$ cat src/rtl/if_fetch.sv
// Instruction fetch unit: owns the fetch PC, issues one outstanding request at a time
// on a req/gnt/rvalid bus, and hands {pc, inst} with a valid flag to the if_id register.
module if_fetch #(
  parameter logic [31:0] RESET_ADDR = 32'h0000_0000,
  parameter logic [31:0] NOP_INST   = 32'h0000_0013
) (
  input  logic        clk,
  input  logic        rst_n,
  input  logic        jump_i,
  input  logic [31:0] jump_addr_i,
  input  logic        stall_i,
  output logic        ibus_req_o,
  output logic [31:0] ibus_addr_o,
  input  logic        ibus_gnt_i,
  input  logic        ibus_rvalid_i,
  input  logic [31:0] ibus_rdata_i,
  output logic [31:0] pc_o,
  output logic [31:0] inst_o,
  output logic        inst_valid_o
);

  localparam logic [1:0] S_IDLE = 2'd0;
  localparam logic [1:0] S_REQ  = 2'd1;
  localparam logic [1:0] S_WAIT = 2'd2;

  logic [1:0]  state;
  logic [31:0] pc_r;
  logic [31:0] pend_pc_r;
  logic        discard_r;
  logic        deliver;

  assign ibus_req_o  = (state == S_REQ);
  assign ibus_addr_o = pc_r;

  // A response is kept only if it was not redirected away, either earlier or this cycle.
  assign deliver = (state == S_WAIT) & ibus_rvalid_i & ~discard_r & ~jump_i;

  always_ff @(posedge clk or negedge rst_n) begin
    if (!rst_n) begin
      state     <= S_REQ;
      pc_r      <= RESET_ADDR;
      pend_pc_r <= RESET_ADDR;
      discard_r <= 1'b0;
    end else begin
      case (state)
        S_REQ: begin
          if (ibus_gnt_i) begin
            state <= S_WAIT;
            if (jump_i) begin
              pc_r      <= jump_addr_i;
              discard_r <= 1'b1;
            end else begin
              pend_pc_r <= pc_r;
              pc_r      <= pc_r + 32'd4;
            end
          end else if (jump_i) begin
            pc_r <= jump_addr_i;
          end
        end
        S_WAIT: begin
          if (ibus_rvalid_i) begin
            if (discard_r | jump_i) begin
              discard_r <= 1'b0;
              state     <= S_REQ;
              if (jump_i) pc_r <= jump_addr_i;
            end else begin
              state <= S_IDLE;
            end
          end else if (jump_i) begin
            pc_r      <= jump_addr_i;
            discard_r <= 1'b1;
          end
        end
        S_IDLE: begin
          if (jump_i) begin
            pc_r  <= jump_addr_i;
            state <= S_REQ;
          end else if (~inst_valid_o | ~stall_i) begin
            // The output slot is free or drains this cycle, so the next response has room.
            state <= S_REQ;
          end
        end
        default: state <= S_REQ;
      endcase
    end
  end

  always_ff @(posedge clk or negedge rst_n) begin
    if (!rst_n) begin
      pc_o         <= RESET_ADDR;
      inst_o       <= NOP_INST;
      inst_valid_o <= 1'b0;
    end else if (jump_i) begin
      inst_o       <= NOP_INST;
      inst_valid_o <= 1'b0;
    end else if (deliver) begin
      pc_o         <= pend_pc_r;
      inst_o       <= ibus_rdata_i;
      inst_valid_o <= 1'b1;
    end else if (inst_valid_o & ~stall_i) begin
      inst_o       <= NOP_INST;
      inst_valid_o <= 1'b0;
    end
  end

endmodule

$ cat config.mk
export PLATFORM = ihp-sg13g2
export DESIGN_NAME = if_fetch
export DESIGN_NICKNAME = d
export VERILOG_FILES = /design/src/rtl/if_fetch.sv
export SDC_FILE = /design/constraint.sdc
export NUM_CORES = 1
export LEC_CHECK = 0
export CAP_MARGIN = 5
export CORE_ASPECT_RATIO = 2
export CORE_MARGIN = 20
export CORE_UTILIZATION = 50
export CTS_BUF_LIST = sg13g2_buf_4 sg13g2_buf_8 sg13g2_buf_16
export CTS_CLUSTER_SIZE = 7
export DETAILED_ROUTE_END_ITERATION = 8
export DONT_BUFFER_PORTS = 1
export GPL_TIMING_DRIVEN = 0
export PLACE_DENSITY = 0.68
export SLEW_MARGIN = 15
export SYNTH_ARGS = -nofsm -noshare
export SYNTH_HDL_FRONTEND = slang
export SYNTH_SLANG_ARGS = --single-unit
$ cat constraint.sdc
create_clock -name clk -period 4.4 [get_ports clk]
set_clock_uncertainty 0.2 [all_clocks]
set_input_delay 0.44 -clock clk [delete_from_list [all_inputs] [get_ports clk]]
set_output_delay 0.44 -clock clk [all_outputs]
set_load 0.02 [all_outputs]
# == Word-level counts from Yosys, hierarchy flattened ==
# Index checks and enable logic that the tools add are counted.
# word_totals
elab_cells,56
register_bits,132
inputBits,70
out_inout_bits,98
# op_classes
n_mux,23
n_reduce_logical,9
eq_ne,6
n_addsub,1
bitwise_logic,10
# ops
operator,count
2-to-1 mux 32 bit,8
case mux 32 bit (3 select lines),1
"adder 32 x 3 -> 32 bit, second input constant",1
AND reduction 3 bit,3
2-to-1 mux 1 bit,8
2-to-1 mux 2 bit,4
case mux 2 bit (3 select lines),1
nonzero test 3 bit,2
bitwise AND 1 bit,4
NOT 1 bit,4
AND reduction 2 bit,2
"inequality test 3 x 2 -> 1 bit, second input constant",1
"inequality test 3 bit, second input constant",1
"== test 2 x 1 -> 1 bit, second input constant",1
"== test 2 bit, second input constant",1
zero test 2 bit,1
"inequality test 2 x 1 -> 1 bit, second input constant",1
"inequality test 2 bit, second input constant",1
OR 1 bit,2
case mux 1 bit (2 select lines),1
nonzero test 2 bit,1

# == Longest topological paths before layout ==
# Gate-level depths: netlist (run 1).
# logic_depth
word_depth,6
mapped_depth,8
mapped_depth_nobuf,5

# == Worst setup path after synthesis (run 1) ==
# Ideal clock, no wire load.
# synth_path
path_kind,input to register
startpoint,input port ibus_rvalid_i
endpoint,register pc_o[0]
cell_stages,6
n_path_buf,3
required_ns,4.078
setup_ns,0.122
arrival_ns,1.231
setup_slack_ns,2.847
path_cell_list,and2_1 -> buf_1 -> and3_1 -> buf_1 -> buf_1 -> mux2_1
# synth_via
elab_chain_cells,4
# synth_lines
element,line_no,rtl
start: declaration,15,"input logic ibus_rvalid_i,"
bitwise AND 1 bit (3 in a row),36,assign deliver = (state == S_WAIT) & ibus_rvalid_i & ~discard_r & ~jump_i;
AND reduction 2 bit (no line),-,
end signal: assignment,97,pc_o <= pend_pc_r;
end: declaration,17,"output logic [31:0] pc_o,"
# No other way between the ends.
# A chain may end at the register's enable or synchronous reset.

# == Final worst setup path (run 1) ==
# layout_path
startpoint,register pc_r[16] (netlist: ibus_addr_o[16])
endpoint,register pc_r[28] (netlist: ibus_addr_o[28])
# layout_via
elab_chain_cells,4
# layout_lines
element,line_no,rtl
start: declaration,27,logic [31:0] pc_r;
start signal: assignment,50,pc_r <= jump_addr_i;
start signal: assignment,54,pc_r <= pc_r + 32'd4;
start signal: assignment,57,pc_r <= jump_addr_i;
adder 32 x 3 -> 32 bit,54,
2-to-1 mux 32 bit,49,if (jump_i) begin
2-to-1 mux 32 bit,47,if (ibus_gnt_i) begin
case mux 32 bit (3 select lines),45,case (state)
# No other way between the ends.

==> metrics.txt, run 1 <==
status finished with violations; violated checks negative hold slack, max-fanout violations; XOR/XNOR Fraction of Synth Area 0.00130; H-tree depth 5; cell mode on critical path nand4_1; Ys Warns 1; die height 251 um; largest family of logic cells by synthesized area simple AND/OR/NAND/NOR gates; Hold Crit Class in -> async; Critical Path AT 2.12 ns; Post-synth top cells 132 x dfrbpq_1, 63 x mux2_1, 51 x a22oi_1; Final Hold Vio Count 3; Slowest-stage cell, CP nand4_1; share of layout cells above drive strength 1 0.119; total of max-cap violations 0; Final #Nets 756; pin count of the biggest net entering global routing 133; # setup viols final 0; Wirelength per Cell 39.5 um; Residual DRC 0; placed insts 594; Syn Area/Cell 19.7 um^2; Tcrit/Tclk final 0.474; initial antenna violation count 0; Leak 635 nW; GPL Wtd Cong 0.562; Max-slew headroom 0.842; Longest Clk Path Bufs 3; Tot Pwr 4.78 mW; Mapped Area 11100 um^2; remaining antenna violation count 0; Placement Cell Area 11300 um^2; combinational share of power 0.148; setup_tns 0 ns; wire length on Metal3 11.6 mm; via count 5039; Reg power frac 0.533; global-route wire length before repair 39.0 mm; measured slew at the worst slew-check pin 0.397 ns; distinct cell type count after synthesis 33; Starting Density 0.509; routed length on Metal2 13.9 mm; CTS clk-pin slew, worst paths 0.03 ns; IO Pins 168; Iteration-0 DRC Markers 347; post_cts resized 0; Final Util 0.617; Die X 145 um; # rows 55; TritonCTS buffer count 49; CP top delay family simple AND/OR/NAND/NOR gates; kind of critical path reg -> reg; power share of the clock group 0.318; CP peak stage delay 0.33 ns; die area 36500 um^2; most common cell in the netlist dfrbpq_1; Total Routing Usage GR 0.100; Final min period 2.08 ns; syn nets 636; CTS root buf buf_8; WP data required 4.44 ns; Antenna Cells 0; Routed Metal4 length 1.75 mm; worst vdd ir 3.39 mV; CTS tree built; final WL 27.2 mm; sw frac 0.244; CP endpoint kind register; CTS sink cnt 132; Seq cells post-synth 132; post-synth top area share 0.581; vias in the first global route 4796; Final Worst Setup Slack 2.32 ns; WHS -0.0112 ns; Simple-Gate Fraction of Synth Area 0.141; Setup WS pre-CTS 2.31 ns; DR top layer Metal4; via/cell ratio 7.32; Tapcells 0; area grow syn2layout 21.2%; Internal 3.61 mW; Slew Limit Fails 0; core area 21900 um^2; Mapped Cells 566; Congestion Overflow GR 0; crit path cell chain buf_16 > buf_1 > nand4_1 > nor4_2 > nand4_1 > buf_2 > or4_1 > nand3_1; CP Launch Type register; drt first pass iters 4; compound-gate portion of the synthesized area 0.101; RSZ-0062 raised after global routing false; CP Max Fanout 8; Synth area leaders dfrbpq_1 58%, mux2_1 10%, a22oi_1 5.0%; share of the yosys chip area belonging to registers 0.581; buffers added on ports 0; CP bufs+invs 3; post-route cell area 13500 um^2; Layout Cells excl Fill 688; Top FF cell, synth dfrbpq_1; number of max-fanout violations in the final report 1; NetSw 1.17 mW; hpwl dp 20.0 mm; post-synth top area cell dfrbpq_1; Fmax 480 MHz; later-pin clock latency in the skew report 0.37 ns; PD cells 354 nW/um^2; post-synthesis mux area share 0.105
path summary, 6_finish.rpt:
kind | from | endpoint | slack [ns] | cells past startpoint
setup / recovery | ibus_addr_o[16] | ibus_addr_o[28] | 2.32 | 8
hold / removal | rst_n | ibus_addr_o[4] | -0.01 | 0
setup reg to reg | ibus_addr_o[16] | ibus_addr_o[28] | 2.32 | 8
hold reg to reg | pend_pc_r[13] | pend_pc_r[13] | 0.08 | 2
max in group asynchronous | rst_n | ibus_addr_o[25] | 3.57 | 1
min in group clk | jump_addr_i[29] | ibus_addr_o[29] | 0.01 | 2
power groups by stage:
stage / sequential, mW / clock [mW] / combinational [mW]
floorplan: 2.45 / 0 / 0.515
global placement: 2.57 / 0 / 0.630
detailed placement: 2.57 / 0 / 0.674
CTS: 2.56 / 1.52 / 0.695
global route: 2.59 / 1.58 / 0.769
finish: 2.55 / 1.52 / 0.708
state kept, by name, indices dropped and copies added, names as in the netlist:
register and count:
state 2, inst_valid_o 1, pend_pc_r 32, ibus_addr_o 32, pc_o 32, discard_r 1
inst_o 32
final cells by class:
cell class / count / area (um^2)
fillers: 1043 / 8360
flip-flops and latches: 132 / 6470
multi-input cells: 342 / 3880
clock buffers: 49 / 1500
repair buffers: 69 / 836
plain buffers: 51 / 561
inverters: 41 / 223
clock inverters: 4 / 21.8
placed cells by master, fill, tap and decap left out:
master         Yosys  layout
xnor2_1            1       1
mux2_2             1       1
buf_1             26      58
nand3_1           30      30
nor2b_1            6       6
nand2_1           32      32
mux2_1            63      63
and4_1             2       2
or3_1              1       1
a22oi_1           51      51
or2_1              1       1
buf_4             12      12
nor4_1             5       5
nand3b_1           1       1
inv_1             41      45
buf_8              3      36
nand4_1           19      19
dlygate4sd3_1      0      37
or4_1              6       6
nor3_2             3       3
nor3_1             4       4
nor4_2             3       3
a21oi_1           21      21
and2_1             6       6
o21ai_1           38      38
nor2_1            23      23
a221oi_1           1       1
buf_2              9       9
a21o_1             2       2
and3_1             7       7
dfrbpq_1         132     132
buf_16             1      17
nand2b_1          14      14
nor2_2             1       1
cell families after synthesis:
| family | Yosys count |
|---|---|
| compound gates | 113 |
| simple gates | 164 |
| mux | 64 |
| buf+inv | 92 |
| xor+xnor | 1 |
| flops | 132 |
repair_timing:
| action | in CTS | in global routing |
|---|---|---|
| setup endpoints to repair | 0 | 0 |
| hold endpoints to repair | 28 | 11 |
| setup buffers | 0 | 0 |
| hold buffers | 28 | 9 |
layer usage:
layer,GRT usage,vias to the layer above
Metal1,-,2362
Metal5,0,-
Metal3,0.140,223
Metal4,0.00513,0
Metal2,0.274,2454
Note: power is estimated with default switching activity, not from simulation.
==> inputs of run 2 (changes only) <==
--- a/config.mk
+++ b/config.mk
@@ -5,6 +5,7 @@
 export SDC_FILE = /design/constraint.sdc
 export NUM_CORES = 1
 export LEC_CHECK = 0
+export ABC_AREA = 1
 export CAP_MARGIN = 5
 export CORE_ASPECT_RATIO = 2
 export CORE_MARGIN = 20
@@ -14,7 +15,7 @@
 export DETAILED_ROUTE_END_ITERATION = 8
 export DONT_BUFFER_PORTS = 1
 export GPL_TIMING_DRIVEN = 0
-export PLACE_DENSITY = 0.68
+export PLACE_DENSITY = 0.71
 export SLEW_MARGIN = 15
 export SYNTH_ARGS = -nofsm -noshare
 export SYNTH_HDL_FRONTEND = slang
==> constraint.sdc (replaced) <==
create_clock -name clk -period 1.9 [get_ports clk]
set_clock_uncertainty 0.2 [all_clocks]
set_input_delay 0.19 -clock clk [delete_from_list [all_inputs] [get_ports clk]]
set_output_delay 0.19 -clock clk [all_outputs]
set_load 0.02 [all_outputs]
==> run 2 against run 1 <==
- the flow finishes with violations (max-fanout violations)
- combinational power rose by 130%
- largest cell class unchanged
- critical path type unchanged
- worst hold slack improved by 0.11 ns
- design area up 5.9%
- utilization is 5.2 points higher
- non-clock buffer count up 23
- clock-buffer cell count stayed put
- critical endpoint is now pend_pc_r[4]
- die area shrank 0.91%
- highest routed layer unchanged
- maximum frequency increased by 16%
==> metrics.txt, run 2 <==
combinational share of power 0.148 (about the same); Fmax 554 MHz (+16%); drt first pass iters 4 (unchanged); remaining antenna violation count 0 (unchanged); Internal 8.28 mW (+130%); later-pin clock latency in the skew report 0.37 ns (about the same); Iteration-0 DRC Markers 455 (+31%); post-synth top area share 0.588 (+0.00674); Mapped Area 11000 um^2 (-1.2%); Critical Path AT 1.84 ns (-0.28 ns); placed insts 691 (+16%); Antenna Cells 0 (unchanged); Longest Clk Path Bufs 3 (unchanged); die height 250 um (-0.49%); TritonCTS buffer count 49 (unchanged); GPL Wtd Cong 0.613 (+9.2%); core area 21400 um^2 (-2.3%); Final Hold Vio Count 0 (-3); Residual DRC 0 (unchanged); IO Pins 168 (unchanged); sw frac 0.259 (+0.0147); share of layout cells above drive strength 1 0.151 (+0.0314); via count 5421 (+7.6%); Total Routing Usage GR 0.107 (+0.00656); Die X 145 um (-0.42%); Layout Cells excl Fill 830 (+21%); most common cell in the netlist dfrbpq_1; CTS clk-pin slew, worst paths 0.02 ns (about the same); vias in the first global route 5299 (+10%); post-synth top area cell dfrbpq_1; Ys Warns 1 (unchanged); Max-slew headroom 0.878 (+0.0364); via/cell ratio 6.53 (-11%); global-route wire length before repair 41.7 mm (+7.0%); distinct cell type count after synthesis 30 (-9.1%); commonest non-fill, non-tap cell in the layout dfrbpq_1; CP Launch Type register; Final #Nets 898 (+19%); # setup viols final 0 (unchanged); die area 36200 um^2 (-0.91%); power share of the clock group 0.315 (-0.003); Final min period 1.80 ns (-0.281 ns); Starting Density 0.515 (+0.00578); share of the yosys chip area belonging to registers 0.588 (+0.00674); Post-synth top cells 132 x dfrbpq_1, 117 x nand2_1, 99 x inv_1; Synth area leaders dfrbpq_1 59%, o21ai_1 8.1%, nand2_1 7.7%; Congestion Overflow GR 0 (unchanged); wire length on Metal3 12.1 mm (+4.1%); CTS tree built; H-tree depth 5 (unchanged); NetSw 2.89 mW (+150%); WP data required 1.94 ns (-2.50 ns); initial antenna violation count 0 (unchanged); Top FF cell, synth dfrbpq_1; worst vdd ir 18.4 mV (+440%); final WL 28.3 mm (+3.9%); routed length on Metal2 14.3 mm (+3.3%); Tapcells 0 (unchanged); Placement Cell Area 11200 um^2 (-1.1%); Leak 576 nW (-9.4%); layout filler cell count 941 (-9.8%); Reg power frac 0.537 (+0.004); Syn Area/Cell 16.6 um^2 (-15%); violated checks max-fanout violations; number of max-fanout violations in the final report 4 (+3); CTS sink cnt 132 (unchanged); sequential cell area 6490 um^2 (+0.39%); CTS root buf buf_8; PD cells 782 nW/um^2 (+120%); Tcrit/Tclk final 0.949 (+0.475); syn nets 732 (+15%); Seq cells post-synth 132 (unchanged); CP Max Fanout 8 (unchanged); commonest non-fill, non-tap cells in the layout 118 x dfrbpq_1, 115 x nand2_1, 100 x inv_1; post-route cell area 14300 um^2 (+5.9%); multi-input logic area 3690 um^2 (-4.7%); CP endpoint kind register; status finished with violations; Mapped Cells 662 (+17%); area grow syn2layout 29.9%; pin count of the biggest net entering global routing 133 (unchanged); kind of critical path reg -> reg; total of max-cap violations 0 (unchanged); Slew Limit Fails 0 (unchanged); Wirelength per Cell 34.1 um (-14%); buffers added on ports 0 (unchanged); hpwl dp 20.0 mm (-0.16%); Hold Crit Class reg -> reg; measured slew at the worst slew-check pin 0.306 ns (-0.0912 ns); # rows 54 (-1.8%); Routed Metal4 length 1.88 mm (+7.1%)
run 2: final timing paths:
path	start	endpoint	slack (ns)	cells past startpoint
setup / recovery	state[0]	pend_pc_r[4]	0.1	12
hold / removal	pend_pc_r[11]	pend_pc_r[11]	0.10	2
setup reg to reg	state[0]	pend_pc_r[4]	0.1	12
hold reg to reg	pend_pc_r[11]	pend_pc_r[11]	0.10	2
max in group asynchronous	rst_n	pc_o[22]	0.91	4
min in group asynchronous	rst_n	ibus_addr_o[2]	0.35	2
run 2: critical path: stages, from the launching register on:
cell,delay (ns)
dfrbpq_1,0.21
inv_2,0.05
nand2_1,0.09
buf_4,0.11
buf_4,0.11
inv_2,0.08
nand2_1,0.09
nor2_2,0.14
buf_2,0.13
buf_4,0.13
buf_4,0.12
buf_4,0.13
a21oi_1,0.08
run 2: area by class of cell:
| class | count | area share |
|---|---|---|
| clock buffers | 49 | 0.105 |
| multi-input cells | 400 | 0.259 |
| plain buffers | 28 | 0.0208 |
| repair buffers | 115 | 0.119 |
| flip-flops and latches | 132 | 0.454 |
| clock inverters | 4 | 0.00152 |
| inverters | 102 | 0.0401 |
run 2: metrics by stage:
step | power, mW | TNS (ns) | utilization | hold WS, ns | setup WS (ns)
2_1_floorplan | 6.76 | 0 | - | 0.0811 | 0.354
3_3_place_gp | 7.27 | 0 | 0.515 | 0.0922 | 0.0527
3_5_place_dp | 7.42 | -24.15 | 0.525 | 0.0956 | -0.723
4_1_cts | 11.1 | 0 | 0.653 | -0.240 | 0.00255
5_1_grt | 11.6 | -0.117 | 0.669 | 0.0788 | -0.0470
6_report | 11.2 | 0 | 0.669 | 0.101 | 0.0965
run 2: cell families (layout without fill, tap and decap cells):
logic type	Yosys count	in the layout	synth area share
AOI/OAI and AO/OA	152	152	0.135
xor gates and xnor gates	4	4	0.00528
buffers and inverters	130	298	0.0782
DFF	132	132	0.588
muxes	16	16	0.0264
and+or+nand+nor	228	228	0.167
run 2: timing repair:
item,in CTS,in global routing
gates resized for setup,17,30
pin swaps,1,5
gates cloned,0,0
hold buffers,71,4
hold endpoints to repair,200,54
setup buffers,1,10
setup endpoints to repair,58,49
run 2: metal layers:
layer,up-vias,GRT usage,share of wire
Metal4,0,0.00944,0.066
Metal2,2555,0.286,0.51
Metal1,2614,-,-
Metal3,252,0.150,0.43
Metal5,-,0,0
run 2: power groups by stage:
| stage | registers (mW) | clock network (mW) | logic, mW |
|---|---|---|---|
| 5_1_grt | 6.10 | 3.68 | 1.84 |
| 3_3_place_gp | 5.98 | 0 | 1.29 |
| 3_5_place_dp | 6.01 | 0 | 1.41 |
| 4_1_cts | 5.99 | 3.53 | 1.54 |
| 6_report | 6.00 | 3.51 | 1.65 |
| 2_1_floorplan | 5.71 | 0 | 1.05 |
==> inputs of run 3 (changes only) <==
--- a/config.mk
+++ b/config.mk
@@ -7,16 +7,19 @@
 export LEC_CHECK = 0
 export ABC_AREA = 1
 export CAP_MARGIN = 5
+export CELL_PAD_IN_SITES_DETAIL_PLACEMENT = 1
+export CELL_PAD_IN_SITES_GLOBAL_PLACEMENT = 1
 export CORE_ASPECT_RATIO = 2
 export CORE_MARGIN = 20
-export CORE_UTILIZATION = 50
+export CORE_UTILIZATION = 48
 export CTS_BUF_LIST = sg13g2_buf_4 sg13g2_buf_8 sg13g2_buf_16
 export CTS_CLUSTER_SIZE = 7
 export DETAILED_ROUTE_END_ITERATION = 8
 export DONT_BUFFER_PORTS = 1
 export GPL_TIMING_DRIVEN = 0
-export PLACE_DENSITY = 0.71
+export PLACE_DENSITY_LB_ADDON = 0.1
 export SLEW_MARGIN = 15
 export SYNTH_ARGS = -nofsm -noshare
 export SYNTH_HDL_FRONTEND = slang
 export SYNTH_SLANG_ARGS = --single-unit
+export TNS_END_PERCENT = 100
==> constraint.sdc (replaced) <==
create_clock -name clk -period 1.8 [get_ports clk]
set_clock_uncertainty 0.2 [all_clocks]
set_input_delay 0.18 -clock clk [delete_from_list [all_inputs] [get_ports clk]]
set_output_delay 0.18 -clock clk [all_outputs]
set_load 0.02 [all_outputs]
==> run 3 against run 2 <==
- the flow finishes with violations (negative hold slack, max-fanout violations)
- utilization shrank 2.3 points
- global-route usage grew 0.50 points
- clock power grew 6.8%
- flip-flop and latch count is the same
- routed wire length grew 8.9%
- clock-buffer cell count is the same
- worst hold slack lost 0.38 ns
- combinational power grew 13%
- die area grew 3.3%
- largest power group unchanged
==> metrics.txt, run 3 (synthesis results as in run 2) <==
die area 37400 um^2 (+3.3%); # setup viols final 0 (unchanged); Total Routing Usage GR 0.112 (+0.00504); remaining antenna violation count 0 (unchanged); Tcrit/Tclk final 0.965 (+0.0159); measured slew at the worst slew-check pin 0.264 ns (-0.0416 ns); violated checks negative hold slack, max-fanout violations; drt first pass iters 5 (+1); Critical Path Start ibus_addr_o[9]; share of layout cells above drive strength 1 0.170 (+0.0191); via count 5389 (-0.59%); die height 254 um (+1.7%); later-pin clock latency in the skew report 0.37 ns (about the same); worst flop-to-flop path startpoint ibus_addr_o[9]; Wirelength per Cell 37.0 um (+8.8%); Starting Density 0.496 (-0.0185); Antenna Cells 0 (unchanged); CTS root buf buf_8; Final #Nets 899 (+0.11%); Fmax 576 MHz (+3.8%); Leak 526 nW (-8.7%); R2R setup slack 0.06 ns (-0.03 ns); CTS sink cnt 132 (unchanged); PD cells 838 nW/um^2 (+7.2%); # rows 55 (+1.9%); layout filler cell count 1334 (+42%); commonest non-fill, non-tap cells in the layout 113 x dfrbpq_1, 108 x nand2_1, 101 x inv_1; area grow syn2layout 30.0%; Longest Clk Path Bufs 3 (unchanged); Final Hold Vio Count 132 (+132); R2R Path End ibus_addr_o[29]; buffers added on ports 0 (unchanged); CP endpoint kind register; worst vdd ir 16.8 mV (-9.1%); Tot Pwr 12.0 mW (+7.4%); Slowest-stage cell, CP dfrbpq_2; kind of critical path reg -> reg; status finished with violations; Tapcells 0 (unchanged); IO Pins 168 (unchanged); Final min period 1.74 ns (-0.0664 ns); H-tree depth 5 (unchanged); GPL Wtd Cong 0.578 (-5.8%); crit path cell chain nand2_2 > nor2_2 > nand2_2 > nor3_2 > nand4_1 > nor3_2 > nand2_1 > nand2_1 > nand3_1 > a21oi_2; initial antenna violation count 0 (unchanged); Slew Limit Fails 0 (unchanged); r2r worst-path depth 10 (-2); WP data required 1.84 ns (-0.10 ns); hpwl dp 21.4 mm (+7.1%); Die X 147 um (+1.5%); CP peak stage delay 0.25 ns (+0.04 ns); CP Launch Type register; TritonCTS buffer count 49 (unchanged); global-route wire length before repair 45.4 mm (+8.9%); number of max-fanout violations in the final report 1 (-3); core area 22200 um^2 (+3.7%); CP endpoint ibus_addr_o[29]; Residual DRC 0 (unchanged); Congestion Overflow GR 0 (unchanged); CTS clk-pin slew, worst paths 0.02 ns (about the same); vias in the first global route 5509 (+4.0%); total of max-cap violations 0 (unchanged); CTS tree built; RSZ-0062 raised after global routing true; Iteration-0 DRC Markers 345 (-24%); CTS Hold Buffers Added 70 (-1.4%); Max-slew headroom 0.895 (+0.0166); Critical Path AT 1.78 ns (-0.06 ns); commonest non-fill, non-tap cell in the layout dfrbpq_1; via/cell ratio 6.48 (-0.71%); CP Max Fanout 6 (-2); final WL 30.8 mm (+8.9%); Hold Crit Class in -> async; pin count of the biggest net entering global routing 133 (unchanged); WHS -0.282 ns (-0.382 ns)
## run 3: final cells by class
type                       count  area (um^2)  area share
buffer                        28          327      0.0228
clock buffer                  49         1500       0.105
clock inverter                 4         21.8     0.00152
inverter                     102          579      0.0405
multi-input combinational    400         3750       0.262
sequential                   132         6500       0.455
timing repair buffer         116         1620       0.113
## run 3: worst max-delay path, delay by kind of cell, from the launching register on
family	cells	cell delay, ns
AOI/OAI and AO/OA	1	0.09
DFF	1	0.25
and+or+nand+nor	9	1.07
## run 3: worst min path at each step
stage	start	endpoint	slack, ns	depth (start not counted)
CTS	rst_n	pend_pc_r[26]	-0.26	0
detailed placement	ibus_rdata_i[19]	inst_o[19]	0.09	2
finish	rst_n	pend_pc_r[5]	-0.28	0
floorplan	rst_n	discard_r	0.08	0
global route	rst_n	pend_pc_r[5]	-0.29	0
global placement	jump_addr_i[0]	ibus_addr_o[0]	0.08	2
## run 3: timing repair
item,4_1_cts,5_1_grt
setup endpoints to repair,63,53
setup buffers,6,11
resized for setup,44,33
endpoints found under the hold margin,201,132
pin swaps,5,12
## run 3: per-stage QoR
step / util / TNS (ns) / cells / instance area, um^2 / setup WS (ns)
floorplan: - / 0 / 662 / 11000 / 0.254
finish: 0.646 / 0 / 831 / 14300 / 0.0629
detailed placement: 0.506 / -37.96 / 691 / 11200 / -1.02
global placement: 0.496 / -0.520 / 662 / 11000 / -0.150
global route: 0.646 / -0.00626 / 831 / 14300 / -0.00350
CTS: 0.636 / 0 / 820 / 14100 / 0.00206
## run 3: metal layers
metal / wire length [um] / up-vias / track usage
Metal1: - / 2622 / -
Metal2: 16900 / 2635 / 0.301
Metal3: 12800 / 132 / 0.158
Metal4: 1080 / 0 / 0.00500
Metal5: 0 / - / 0
## run 3: power by group
group          internal, mW  switching (mW)
clock network          2.64            1.11
registers              5.36            1.01
logic                 0.822            1.05
